$ cat config.mk
export PLATFORM = ihp-sg13g2
export DESIGN_NAME = sos_decode_module_flat
export DESIGN_NICKNAME = d
export VERILOG_FILES = /design/src/rtl/sos_decode_if.sv /design/src/rtl/sos_decode_module.sv /design/src/flat_wrapper.sv
export SDC_FILE = /design/constraint.sdc
export NUM_CORES = 1
export LEC_CHECK = 0
export BUFFER_PORTS_ARGS = -buffer_cell sg13g2_buf_2
export CORE_AREA = 20 20 132 135
export CTS_CLUSTER_DIAMETER = 80
export DETAILED_ROUTE_END_ITERATION = 6
export DIE_AREA = 0 0 152 155
export PLACE_DENSITY = 0.84
export SETUP_SLACK_MARGIN = 0.3
export SYNTH_ARGS = -nofsm -noshare
export SYNTH_HDL_FRONTEND = slang
export SYNTH_SLANG_ARGS = --single-unit
$ cat constraint.sdc
create_clock -name clk -period 1.6 [get_ports clk]
set_input_delay 0.32 -clock clk [delete_from_list [all_inputs] [get_ports clk]]
set_output_delay 0.32 -clock clk [all_outputs]
set_load 0.05 [all_outputs]
$ cat src/rtl/sos_decode_if.sv
// sos_decode_if: start/done control, Morse line and letter report of the SOS decoder
interface sos_decode_if;
  logic       start_sig;
  logic       pin_in;
  logic       done_sig;
  logic       err_sig;
  logic       letter_valid;
  logic [1:0] letter_id;
  modport master(output start_sig, pin_in, input done_sig, err_sig, letter_valid, letter_id);
  modport slave(input start_sig, pin_in, output done_sig, err_sig, letter_valid, letter_id);
endinterface

$ cat src/rtl/sos_decode_module.sv
// sos_decode_module: times marks/spaces on a Morse line, decodes letters and flags each S-O-S
module sos_decode_module #(
  parameter int T_UNIT = 5000000,
  parameter int GLITCH = T_UNIT / 4,
  parameter int CNT_W  = 26
) (
  input logic       clk,
  input logic       rst_n,
  sos_decode_if.slave bus
);
  localparam logic [1:0] ST_IDLE = 2'd0, ST_SPACE = 2'd1, ST_MARK = 2'd2;
  localparam logic [1:0] SQ_NONE = 2'd0, SQ_S = 2'd1, SQ_SO = 2'd2;
  localparam logic [1:0] LT_S = 2'd0, LT_O = 2'd1, LT_X = 2'd2;
  localparam logic [CNT_W-1:0] C_GL   = CNT_W'(GLITCH);
  localparam logic [CNT_W-1:0] C_2U   = CNT_W'(2 * T_UNIT);
  localparam logic [CNT_W-1:0] C_4U   = CNT_W'(4 * T_UNIT);
  localparam logic [CNT_W-1:0] C_5U   = CNT_W'(5 * T_UNIT);
  localparam logic [CNT_W-1:0] C_SAT  = CNT_W'(6 * T_UNIT);

  logic [1:0]       sync_q;
  logic [1:0]       state_q, state_d, seq_q, seq_d, id_q, id_d, cur_id;
  logic [CNT_W-1:0] space_q, space_d, mark_q, mark_d;
  logic [2:0]       bits_q, bits_d, sym_q, sym_d;
  logic             done_q, done_d, err_q, err_d, lv_q, lv_d, p, close;

  assign p      = sync_q[1];
  assign close  = state_q == ST_SPACE && space_q == C_2U && sym_q != 3'd0;
  assign cur_id = sym_q == 3'd3 && bits_q == 3'b000 ? LT_S :
                  sym_q == 3'd3 && bits_q == 3'b111 ? LT_O : LT_X;

  always_comb begin
    state_d = state_q;
    space_d = space_q;
    mark_d  = mark_q;
    bits_d  = bits_q;
    sym_d   = sym_q;
    seq_d   = seq_q;
    id_d    = id_q;
    done_d  = 1'b0;
    err_d   = 1'b0;
    lv_d    = 1'b0;
    case (state_q)
      ST_IDLE: if (p) begin
        state_d = ST_SPACE;
        space_d = '0;
      end
      ST_SPACE: begin
        // the letter closes before a coincident mark is taken, so that mark opens a fresh letter
        if (close) begin
          lv_d   = 1'b1;
          id_d   = cur_id;
          bits_d = '0;
          sym_d  = '0;
          done_d = seq_q == SQ_SO && cur_id == LT_S;
          seq_d  = cur_id == LT_S ? (seq_q == SQ_SO ? SQ_NONE : SQ_S) :
                   cur_id == LT_O && seq_q == SQ_S ? SQ_SO : SQ_NONE;
        end
        if (space_q == C_5U) seq_d = SQ_NONE;
        if (p) space_d = space_q == C_SAT ? space_q : space_q + 1'b1;
        else begin
          state_d = ST_MARK;
          mark_d  = CNT_W'(1);
        end
      end
      ST_MARK: if (!p) mark_d = mark_q == C_SAT ? mark_q : mark_q + 1'b1;
      else begin
        state_d = ST_SPACE;
        space_d = '0;
        if (mark_q > C_4U) begin
          err_d  = 1'b1;
          bits_d = '0;
          sym_d  = '0;
          seq_d  = SQ_NONE;
        end else if (mark_q >= C_GL) begin
          bits_d = {bits_q[1:0], mark_q >= C_2U};
          sym_d  = sym_q == 3'd7 ? sym_q : sym_q + 3'd1;
        end
      end
      default: state_d = ST_IDLE;
    endcase
  end

  always_ff @(posedge clk) begin
    sync_q <= rst_n ? {sync_q[0], bus.pin_in} : 2'b11;
    if (!rst_n || !bus.start_sig) begin
      state_q <= ST_IDLE;
      space_q <= '0;
      mark_q  <= '0;
      bits_q  <= '0;
      sym_q   <= '0;
      seq_q   <= SQ_NONE;
      id_q    <= '0;
      done_q  <= 1'b0;
      err_q   <= 1'b0;
      lv_q    <= 1'b0;
    end else begin
      state_q <= state_d;
      space_q <= space_d;
      mark_q  <= mark_d;
      bits_q  <= bits_d;
      sym_q   <= sym_d;
      seq_q   <= seq_d;
      id_q    <= id_d;
      done_q  <= done_d;
      err_q   <= err_d;
      lv_q    <= lv_d;
    end
  end

  assign bus.done_sig     = done_q;
  assign bus.err_sig      = err_q;
  assign bus.letter_valid = lv_q;
  assign bus.letter_id    = id_q;
endmodule

$ cat src/flat_wrapper.sv
// flat-port wrapper written by rule: the top's interface ports become plain ports
module sos_decode_module_flat 
#(
  parameter int T_UNIT = 5000000,
  parameter int GLITCH = T_UNIT / 4,
  parameter int CNT_W  = 26
)
  (clk, rst_n, bus_start_sig, bus_pin_in, bus_done_sig, bus_err_sig, bus_letter_valid, bus_letter_id);
  sos_decode_if bus_i ();
  input logic clk;
  input logic rst_n;
  input wire logic [$bits(bus_i.start_sig)-1:0] bus_start_sig;
  input wire logic [$bits(bus_i.pin_in)-1:0] bus_pin_in;
  output wire logic [$bits(bus_i.done_sig)-1:0] bus_done_sig;
  output wire logic [$bits(bus_i.err_sig)-1:0] bus_err_sig;
  output wire logic [$bits(bus_i.letter_valid)-1:0] bus_letter_valid;
  output wire logic [$bits(bus_i.letter_id)-1:0] bus_letter_id;
  assign bus_i.start_sig = bus_start_sig;
  assign bus_i.pin_in = bus_pin_in;
  assign bus_done_sig = bus_i.done_sig;
  assign bus_err_sig = bus_i.err_sig;
  assign bus_letter_valid = bus_i.letter_valid;
  assign bus_letter_id = bus_i.letter_id;
  sos_decode_module #(.T_UNIT(T_UNIT), .GLITCH(GLITCH), .CNT_W(CNT_W)) u_core (.clk(clk), .rst_n(rst_n), .bus(bus_i));
endmodule
==> impl_metrics.yaml, run 1 <==
synthesis:
  mean_area_per_synthesized_cell_um2: 15.22
  synth.yosys.warnings: 1
  syn_inst: 497
  synth.ff_latch_count: 69
  post_synth_instance_area_um2: 7564
  synth_top_area_cell: "sg13g2_dfrbpq_1"
  synth-seq-area-share: 0.4469
  yosys.cell_types.count: 29
  synth_top_area_share: 0.4469
  post_synth_main_area_contributors: "sg13g2_dfrbpq_1 (45%), sg13g2_nor2_1 (5.4%), sg13g2_xor2_1 (4.6%), sg13g2_nand4_1 (4.5%), sg13g2_buf_1 (3.8%)"
hold_path:
  min_path_type: "in2reg"
  hold_path.startpoint: "bus_pin_in"
  hold_end: "u_core.sync_q[0]$_SDFF_PN1_"
  timing.hold.worst_path_depth: 2
die:
  dieHeight_um: 155
  num_io_pins: 9
  floorplan.rows: 29
  tap-cell-count: 0
  floorplan.die_area_um2: 23560
  start_util: 0.6170
  core_area_um2: 12260
  die_span_in_x_um: 152
timing:
  finalClockSkew_ns: 0.004742
  fmax_mhz: 632.0
  timing.final.crit_share: 0.9890
  tightest_slew_ns: 0.4605
  max_fanout_violation_count: 1
  timing.hold.ws_ns: 0.1433
  finalMaxSlewViolations: 0
  final.min_clock_period_ns: 1.582
  timing.slew.headroom: 0.8163
  setup_viol_count_final: 0
  number_of_hold_slack_violations_in_the_final_timing_report: 0
  grt_setup_unrepaired: "yes"
power_and_ir_drop:
  total_power_mw: 3.723
  worst_ir_drop_vdd_v: 0.004054
  power_density_over_the_cells_nw_per_um2: 385.1
  leakage_power_nw: 240.7
critical_path:
  worst_setup_path_start_kind: "flop"
  required_ns: 1.81
  reg2reg_to: "u_core.bits_q[0]$_SDFFE_PP0P_"
  r2r_setup_slack_ns: 0.02
  worst-setup-path-type: "reg2reg"
  critPathMaxFanout: 3
  rr_worst_depth: 9
  setup.worst_path.end_class: "flop"
  worst_r2r_start: "u_core.space_q[2]$_SDFFE_PP0P_"
  worst_ep_arrival_time_ns: 1.79
clocking:
  tritoncts: "built"
  clk_pin_slew_worst_paths_ns: 0.04
  tritoncts_num_sinks: 69
  h_tree_level_count: 4
  worstSkewPairLatency_ns: 0.34
  cts-root-to-sink-buffers: 2
  cts_made_buffers: 17
  clock_tree.root_cell: "sg13g2_buf_4"
global_routing:
  grt_max_degree: 17
  grt_pass1_vias: 3934
  antenna_found_initial: 0
  first_pass_grt_wire_length_um: 24370
  grt-ovfl-total: 0
  global_route.usage.total: 0.08838
drt:
  detail_route.wirelength_um: 18050
  avgViaCountPerCell: 6.707
  drt_first_iter_violations: 497
  number_of_remaining_drc_errors: 0
  routed-via-count: 4527
  routed_wire_length_per_instance_um: 26.74
  antenna_violating_nets_left: 0
  detailedRoute.firstPassIterationCount: 5
finish:
  area_occupied_by_multi_input_gates_um2: 3863
  syn2layout_area_growth_pct: 27.80
  layout.area.seq_um2: 3429
  layout.nets: 670
  finalInstanceArea_um2: 9667
  layout_filler_cell_count: 415
  post_route_cells_drive_above_1_share: 0.2030
  antennaDiodeCount: 0
placement:
  dp_hpwl_um: 10100
  postPlaceCellArea_um2: 8094
  place_congestion: 0.4947
  io_buffers: 8
status:
  outcome: "complete, but fails checks"
  violations_in_the_final_reports: "max-fanout violations"
flow_run:
  timing.max_cap.violations: 0
-- repair_timing --
action	in CTS	in global routing
endpoints found under the hold margin	0	0
endpoints found under the setup margin	55	59
gates resized for setup	57	49
pin swaps	33	57
setup buffers	45	29
hold buffers	0	0
-- how the worst max path moves through the flow --
stage / startpoint / end / slack, ns / cells past startpoint
after floorplan: u_core.space_q[15]$_SDFFE_PP0P_ / u_core.bits_q[2]$_SDFFE_PP0P_ / 0.17 / 8
after global placement: u_core.mark_q[8]$_SDFFE_PP0P_ / u_core.mark_q[17]$_SDFFE_PP0P_ / 0.11 / 7
after detailed placement: u_core.space_q[8]$_SDFFE_PP0P_ / u_core.sym_q[0]$_SDFFE_PP0P_ / -0.03 / 7
after CTS: u_core.space_q[1]$_SDFFE_PP0P_ / u_core.bits_q[0]$_SDFFE_PP0P_ / 0.11 / 9
after global routing: u_core.space_q[2]$_SDFFE_PP0P_ / u_core.bits_q[0]$_SDFFE_PP0P_ / -0.02 / 9
final: u_core.space_q[2]$_SDFFE_PP0P_ / u_core.bits_q[0]$_SDFFE_PP0P_ / 0.02 / 9
-- routing by layer --
layer   up-vias  wire, um  global-route usage  share of wire
Metal5        -        29                   0         0.0016
Metal2     2043      8409              0.2387           0.47
Metal4       10      2475            0.002767           0.14
Metal1     2052         -                   -              -
Metal3      422      7136              0.1271           0.40
-- layout by cell type (no fill, tap or decap), types with 27 or more instances in the layout --
| cell type | netlist | routed |
|---|---|---|
| sg13g2_inv_1 | 17 | 28 |
| sg13g2_nand4_1 | 31 | 31 |
| sg13g2_tiehi | 1 | 69 |
| sg13g2_buf_2 | 4 | 36 |
| sg13g2_dfrbpq_2 | 0 | 27 |
| sg13g2_buf_1 | 40 | 81 |
| sg13g2_dfrbpq_1 | 69 | 42 |
| sg13g2_nand2_1 | 32 | 27 |
| sg13g2_nor2_1 | 56 | 48 |
-- critical path, stage by stage (launching register included) --
cell and delay (ns):
sg13g2_dfrbpq_2 0.19, sg13g2_nor4_2 0.18, sg13g2_and4_1 0.20, sg13g2_nand4_1 0.13, sg13g2_buf_2 0.12, sg13g2_a221oi_1 0.21
sg13g2_buf_1 0.13, sg13g2_buf_2 0.09, sg13g2_nand4_1 0.11, sg13g2_a21oi_1 0.08
-- power breakdown --
part	switching [mW]	total [mW]	internal, mW
clock network	0.521	1.30	0.774
logic	0.0598	0.0881	0.0282
registers	0.00401	2.34	2.34
-- registers in the layout, summed over array words and instances, names as in the netlist --
name                     count
u_core.mark_q               26
u_core.space_q              26
u_core.bits_q                3
u_core.sym_q                 3
u_core.bus.letter_id         2
u_core.seq_q                 2
u_core.state_q               2
u_core.sync_q                2
u_core.bus.done_sig          1
u_core.bus.err_sig           1
u_core.bus.letter_valid      1
-- cells by family after synthesis --
kind of cell,after synthesis,synth area share
simple gates,262,0.3315
flops,69,0.4469
buf+inv,68,0.07244
compound gates,59,0.07532
xor+xnor,38,0.07292
other cells,1,0.0009595
-- layout make-up --
cell class | instances | share of cell area
inverters | 17 | 0.009572
repair buffers | 133 | 0.1376
flip-flops and latches | 69 | 0.3547
tie cells | 69 | 0.05180
multi-input cells | 359 | 0.3996
clock buffers | 17 | 0.04054
clock inverters | 11 | 0.006194
-- synthesized netlist by cell type (all sizes together) --
library cell and n:
nand2 32, nor2 56, or4 5, a21o 2
xor2 24, dfrbpq 69, nand3 22, xnor2 14
a221oi 5, nor2b 5, nor3 11, nand3b 4
and2 18, nand2b 19, nand4 31, buf 51
o21ai 26, and4 15, nor4 21, inv 17
and3 5, a21oi 26, or3 9, tiehi 1
or2 9
-- metrics by stage --
| step | setup TNS [ns] | instances | utilization | worst slack (ns) |
|---|---|---|---|---|
| finish | 0 | 675 | 0.7885 | 0.01760 |
| global route | -0.04440 | 675 | 0.7885 | -0.02212 |
| CTS | 0 | 646 | 0.7449 | 0.1116 |
| detailed placement | -0.07925 | 573 | 0.6602 | -0.02874 |
| global placement | 0 | 573 | 0.6602 | 0.1118 |
| floorplan | 0 | 565 | - | 0.1655 |
(Power assumes the default switching activity.)
==> run 2, diff against run 1 <==
CORE_AREA = 20 20 138 141   (was 20 20 132 135)
DIE_AREA = 0 0 158 161   (was 0 0 152 155)
PLACE_DENSITY = 0.8   (was 0.84)
clock period = 1.4 ns   (was 1.6 ns; I/O delays follow)
==> run 2 against run 1 <==
Effect of this change:
- the flow finishes with violations (max-fanout violations, negative setup slack)
- cell count grew 4.1%
- wire length decreased by 7.5%
- clock power grew 12%
- via count is 3.7% lower
- sequential share of layout area down 1.0 points
- hold slack got worse by 0.033 ns
- largest power group unchanged
==> impl_metrics.yaml, run 2 (synthesis gave the netlist of run 1 again) <==
timing:
  finalMaxSlewViolations: 0
  tightest_slew_ns: 0.4270
  postLayoutSetupSlackWorst_ns: -0.09939
  timing.final.crit_share: 1.071
  max_fanout_violation_count: 1
  setup_viol_count_final: 10
  finalClockSkew_ns: 0.003438
  timing.slew.headroom: 0.8297
  grt_setup_unrepaired: "yes"
  number_of_hold_slack_violations_in_the_final_timing_report: 0
  final.min_clock_period_ns: 1.499
  fmax_mhz: 666.9
power_and_ir_drop:
  share_seq_of_total_power: 0.634
  swShare: 0.1512
  p_comb_frac: 0.021
  power_density_over_the_cells_nw_per_um2: 423.2
  pwr-share-clk: 0.344
  leakage_power_nw: 310.8
  internal-power_mw: 3.577
  total_power_mw: 4.215
  switching_power_mw: 0.6371
  worst_ir_drop_vdd_v: 0.005495
drt:
  metal3RoutedLength_um: 6765
  routed_wire_length_per_instance_um: 23.76
  drt_first_iter_violations: 308
  metal2Wirelength_um: 8280
  number_of_remaining_drc_errors: 0
  routed-via-count: 4361
  metal4RoutedLength_um: 1654
  antenna_violating_nets_left: 0
  avgViaCountPerCell: 6.203
  detail_route.wirelength_um: 16700
  detailedRoute.firstPassIterationCount: 5
clocking:
  tritoncts_num_sinks: 69
  tritoncts: "built"
  clock_tree.root_cell: "sg13g2_buf_4"
  clk_pin_slew_worst_paths_ns: 0.03
  worstSkewPairLatency_ns: 0.33
  h_tree_level_count: 4
  cts-root-to-sink-buffers: 2
  cts_made_buffers: 17
critical_path:
  setup.worst_path.end_class: "flop"
  critPathMaxFanout: 6
  worst-setup-path-type: "reg2reg"
  worst_setup_path_start_kind: "flop"
  required_ns: 1.60
  worst_ep_arrival_time_ns: 1.70
finish:
  antennaDiodeCount: 0
  finalInstanceArea_um2: 9959
  post_route_cells_drive_above_1_share: 0.2390
  final-instance-count-excl-fill: 703
  top_regs: "u_core.mark_q x26, u_core.space_q x26"
  layout_common_cells: "sg13g2_buf_1 (101), sg13g2_tiehi (69), sg13g2_dfrbpq_1 (41)"
  syn2layout_area_growth_pct: 31.66
  mostFrequentLayoutCell: "sg13g2_buf_1"
  layout_filler_cell_count: 558
  layout.nets: 698
global_routing:
  antenna_found_initial: 0
  grt_pass1_vias: 4030
  grt_max_degree: 17
  first_pass_grt_wire_length_um: 25210
  global_route.usage.total: 0.08543
  grt-ovfl-total: 0
die:
  floorplan.die_area_um2: 25440
  tap-cell-count: 0
  dieHeight_um: 161
  start_util: 0.5489
  die_span_in_x_um: 158
  floorplan.rows: 31
  core_area_um2: 13780
  num_io_pins: 9
status:
  violations_in_the_final_reports: "max-fanout violations, negative setup slack"
  outcome: "complete, but fails checks"
placement:
  place_congestion: 0.4614
  place_inst: 605
  postPlaceCellArea_um2: 8448
  io_buffers: 8
  dp_hpwl_um: 10560
hold_path:
  min_path_type: "in2reg"
flow_run:
  timing.max_cap.violations: 0
==> run 2: cell count changes in the layout (fill, tap and decap cells not counted), moves of 3 or more <==
cell,change
sg13g2_a21oi_1,-3
sg13g2_nor4_2,+4
sg13g2_nor4_1,-4
sg13g2_buf_8,+3
sg13g2_nor2_1,-12
sg13g2_buf_16,-3
sg13g2_buf_4,+6
sg13g2_nor2_2,+12
sg13g2_buf_1,+20
sg13g2_a21oi_2,+3
==> run 2: path summary, 6_finish.rpt <==
kind,startpoint,to,slack (ns),cells after the start
max,u_core.space_q[1]$_SDFFE_PP0P_,u_core.bits_q[0]$_SDFFE_PP0P_,-0.1,8
max reg2reg,u_core.space_q[1]$_SDFFE_PP0P_,u_core.bits_q[0]$_SDFFE_PP0P_,-0.1,8
min reg2reg,u_core.sync_q[0]$_SDFF_PN1_,u_core.sync_q[1]$_SDFF_PN1_,0.27,1
min,rst_n,u_core.sync_q[1]$_SDFF_PN1_,0.11,2
==> run 2: per-stage QoR <==
stage,worst slack (ns),hold WS [ns],util,setup TNS (ns)
final,-0.09939,0.1106,0.7227,-0.5734
after global routing,-0.1918,0.09178,0.7227,-2.595
after CTS,-0.06785,0.1033,0.6972,-0.2112
after detailed placement,-0.1064,0.2692,0.6130,-0.4569
after global placement,-0.008706,0.2657,0.6130,-0.008706
after floorplan,-0.03413,0.2517,-,-0.1461
==> run 2: power by group through the flow <==
stage	Clock (mW)	Sequential (mW)	Combinational, mW
after floorplan	0	2.69	0.0571
after global placement	0	2.70	0.0682
after detailed placement	0	2.70	0.0691
after CTS	1.46	2.67	0.0774
after global routing	1.55	2.67	0.0976
final	1.45	2.67	0.0887
==> run 2: critical path, stage by stage (launching register included) <==
cell	delay, ns
sg13g2_dfrbpq_2	0.19
sg13g2_nor4_2	0.18
sg13g2_and4_1	0.21
sg13g2_nand4_1	0.13
sg13g2_buf_2	0.12
sg13g2_a221oi_1	0.17
sg13g2_buf_2	0.15
sg13g2_nand4_1	0.14
sg13g2_a21oi_1	0.10
==> run 2: layout make-up <==
| cell class | count | area, um2 | share of cell area |
|---|---|---|---|
| clock buffer | 17 | 391.9 | 0.03935 |
| clock inverter | 11 | 59.88 | 0.006012 |
| inverter | 17 | 92.53 | 0.009291 |
| multi-input combinational | 359 | 3968 | 0.3984 |
| sequential | 69 | 3431 | 0.3445 |
| tie | 69 | 500.8 | 0.05028 |
| timing repair buffer | 161 | 1515 | 0.1521 |
==> run 2: routing by layer <==
metal | track usage | share of wire | up-vias
Metal4 | 0.005126 | 0.099 | 0
Metal3 | 0.1254 | 0.41 | 270
Metal2 | 0.2213 | 0.50 | 1983
Metal5 | 0 | 0 | -
Metal1 | - | - | 2108
==> run 2: what timing repair did <==
item,in CTS,in global routing
setup buffers,47,23
endpoints found under the hold margin,0,0
pin swaps,61,59
resized for setup,86,29
hold buffers,0,0
endpoints found under the setup margin,63,65
==> run 3, diff against run 2 <==
BUFFER_PORTS_ARGS = -buffer_cell sg13g2_buf_4   (was -buffer_cell sg13g2_buf_2)
==> run 3 against run 2 <==
Effect of this change:
- the flow still finishes with violations (max-fanout violations, negative setup slack)
- clock power hardly changed
- design area down 1.3%
- via count decreased by 4.4%
- core utilization is 0.91 points lower
- first-iteration DRC count stayed put
- die area is the same
- wire length fell by 8.2%
- sequential cell count did not move
- largest cell class unchanged
==> impl_metrics.yaml, run 3 (synthesis gave the netlist of run 1 again) <==
die:
  core_area_um2: 13780
  start_util: 0.5489
  num_io_pins: 9
  tap-cell-count: 0
  dieHeight_um: 161
  floorplan.die_area_um2: 25440
  die_span_in_x_um: 158
  floorplan.rows: 31
clocking:
  tritoncts_num_sinks: 69
  clock_tree.root_cell: "sg13g2_buf_4"
  cts-root-to-sink-buffers: 2
  clk_pin_slew_worst_paths_ns: 0.03
  worstSkewPairLatency_ns: 0.33
  h_tree_level_count: 4
  tritoncts: "built"
  cts-hold-fix-buffers: 0
  cts_made_buffers: 17
hold_path:
  hold_path.startpoint: "rst_n"
  min_path_type: "in2reg"
  timing.hold.worst_path_depth: 2
  hold_end: "u_core.sync_q[1]$_SDFF_PN1_"
finish:
  area_occupied_by_multi_input_gates_um2: 3939
  mostFrequentLayoutCell: "sg13g2_buf_1"
  top_regs: "u_core.mark_q x26, u_core.space_q x26"
  antennaDiodeCount: 0
  final-instance-count-excl-fill: 684
  layout.area.seq_um2: 3427
  final_core_util: 0.7136
  layout_common_cells: "sg13g2_buf_1 (95), sg13g2_tiehi (69), sg13g2_dfrbpq_1 (43)"
  finalInstanceArea_um2: 9834
  syn2layout_area_growth_pct: 30.01
  layout_filler_cell_count: 583
  layout.nets: 679
  post_route_cells_drive_above_1_share: 0.2164
critical_path:
  r2r_setup_slack_ns: -0.06
  setup.worst_path.end_class: "flop"
  critPathMaxFanout: 8
  worst_ep_arrival_time_ns: 1.67
  worst-setup-path-type: "reg2reg"
  reg2reg_to: "u_core.mark_q[16]$_SDFFE_PP0P_"
  required_ns: 1.62
  worst_setup_path_start_kind: "flop"
  worst_r2r_start: "u_core.mark_q[20]$_SDFFE_PP0P_"
  rr_worst_depth: 10
global_routing:
  grt_pass1_vias: 4048
  grt-ovfl-total: 0
  antenna_found_initial: 0
  first_pass_grt_wire_length_um: 24220
  grt_max_degree: 17
  global_route.usage.total: 0.08201
drt:
  detail_route.wirelength_um: 15330
  number_of_remaining_drc_errors: 0
  detailedRoute.firstPassIterationCount: 4
  routed-via-count: 4167
  avgViaCountPerCell: 6.092
  drt_first_iter_violations: 308
  antenna_violating_nets_left: 0
  routed_wire_length_per_instance_um: 22.40
power_and_ir_drop:
  worst_ir_drop_vdd_v: 0.01778
  power_density_over_the_cells_nw_per_um2: 429.5
  leakage_power_nw: 315.3
timing:
  postLayoutSetupSlackWorst_ns: -0.05840
  timing.hold.ws_ns: 0.1079
  finalClockSkew_ns: 0.003440
  tightest_slew_ns: 0.2634
  fmax_mhz: 685.7
  timing.setup.tns_ns: -0.4088
  setup_viol_count_final: 13
  timing.final.crit_share: 1.042
  number_of_hold_slack_violations_in_the_final_timing_report: 0
  grt_setup_unrepaired: "yes"
  timing.slew.headroom: 0.8949
  max_fanout_violation_count: 1
  finalMaxSlewViolations: 0
  final.min_clock_period_ns: 1.458
placement:
  place_inst: 599
  dp_hpwl_um: 10420
  io_buffers: 8
  place_congestion: 0.4531
  postPlaceCellArea_um2: 8451
status:
  outcome: "complete, but fails checks"
  violations_in_the_final_reports: "max-fanout violations, negative setup slack"
flow_run:
  timing.max_cap.violations: 0
[run 3: cell types whose count changed in the layout (fill, tap and decap cells not counted), sizes merged]
cell  change
buf      -19
[run 3: cell type report]
cell class / count / share of cell area
inverter: 17 / 0.009410
clock buffer: 17 / 0.03985
multi-input combinational: 359 / 0.4006
tie: 69 / 0.05092
timing repair buffer: 142 / 0.1446
sequential: 69 / 0.3485
clock inverter: 11 / 0.006089
[run 3: repair_timing]
action                     CTS  global route
resized for setup           67            36
setup endpoints to repair   65            66
setup buffers               38            19
hold endpoints to repair     0             0
pin swaps                   53            40
[run 3: how the worst max path moves through the flow]
| stage | startpoint | end | depth (start not counted) |
|---|---|---|---|
| after floorplan | u_core.space_q[15]$_SDFFE_PP0P_ | u_core.bits_q[2]$_SDFFE_PP0P_ | 8 |
| after detailed placement | u_core.space_q[8]$_SDFFE_PP0P_ | u_core.sym_q[2]$_SDFFE_PP0P_ | 7 |
| final | u_core.mark_q[20]$_SDFFE_PP0P_ | u_core.mark_q[16]$_SDFFE_PP0P_ | 10 |
| after global routing | u_core.mark_q[20]$_SDFFE_PP0P_ | u_core.mark_q[17]$_SDFFE_PP0P_ | 10 |
| after CTS | u_core.space_q[1]$_SDFFE_PP0P_ | u_core.sym_q[2]$_SDFFE_PP0P_ | 7 |
| after global placement | u_core.mark_q[2]$_SDFFE_PP0P_ | u_core.mark_q[7]$_SDFFE_PP0P_ | 8 |
[run 3: critical path, stage by stage, from the launching register on]
cell and delay, ns:
sg13g2_dfrbpq_2 0.19, sg13g2_nor4_2 0.14, sg13g2_and4_1 0.19, sg13g2_nand4_1 0.17, sg13g2_buf_1 0.12, sg13g2_buf_8 0.08
sg13g2_buf_8 0.07, sg13g2_nand3_1 0.07, sg13g2_buf_4 0.14, sg13g2_or3_1 0.11, sg13g2_a21oi_2 0.06
[run 3: power breakdown]
part           switching (mW)  internal (mW)  total (mW)
Combinational          0.0649         0.0401       0.105
Clock                   0.561          0.884        1.45
Sequential            0.00392           2.67        2.67
[run 3: per-layer routing]
layer   track usage  up-vias  wire, um
Metal1            -     2071         -
Metal2       0.2079     1887      7689
Metal3       0.1254      209      6536
Metal4     0.003182        0      1099
Metal5            0        -         0
[run 3: metrics by stage]
step,setup slack (ns),total power [mW]
floorplan,-0.03413,2.751
global placement,0.01022,2.770
detailed placement,-0.09864,2.771
CTS,-0.03720,4.228
global route,-0.1553,4.341
finish,-0.05840,4.223
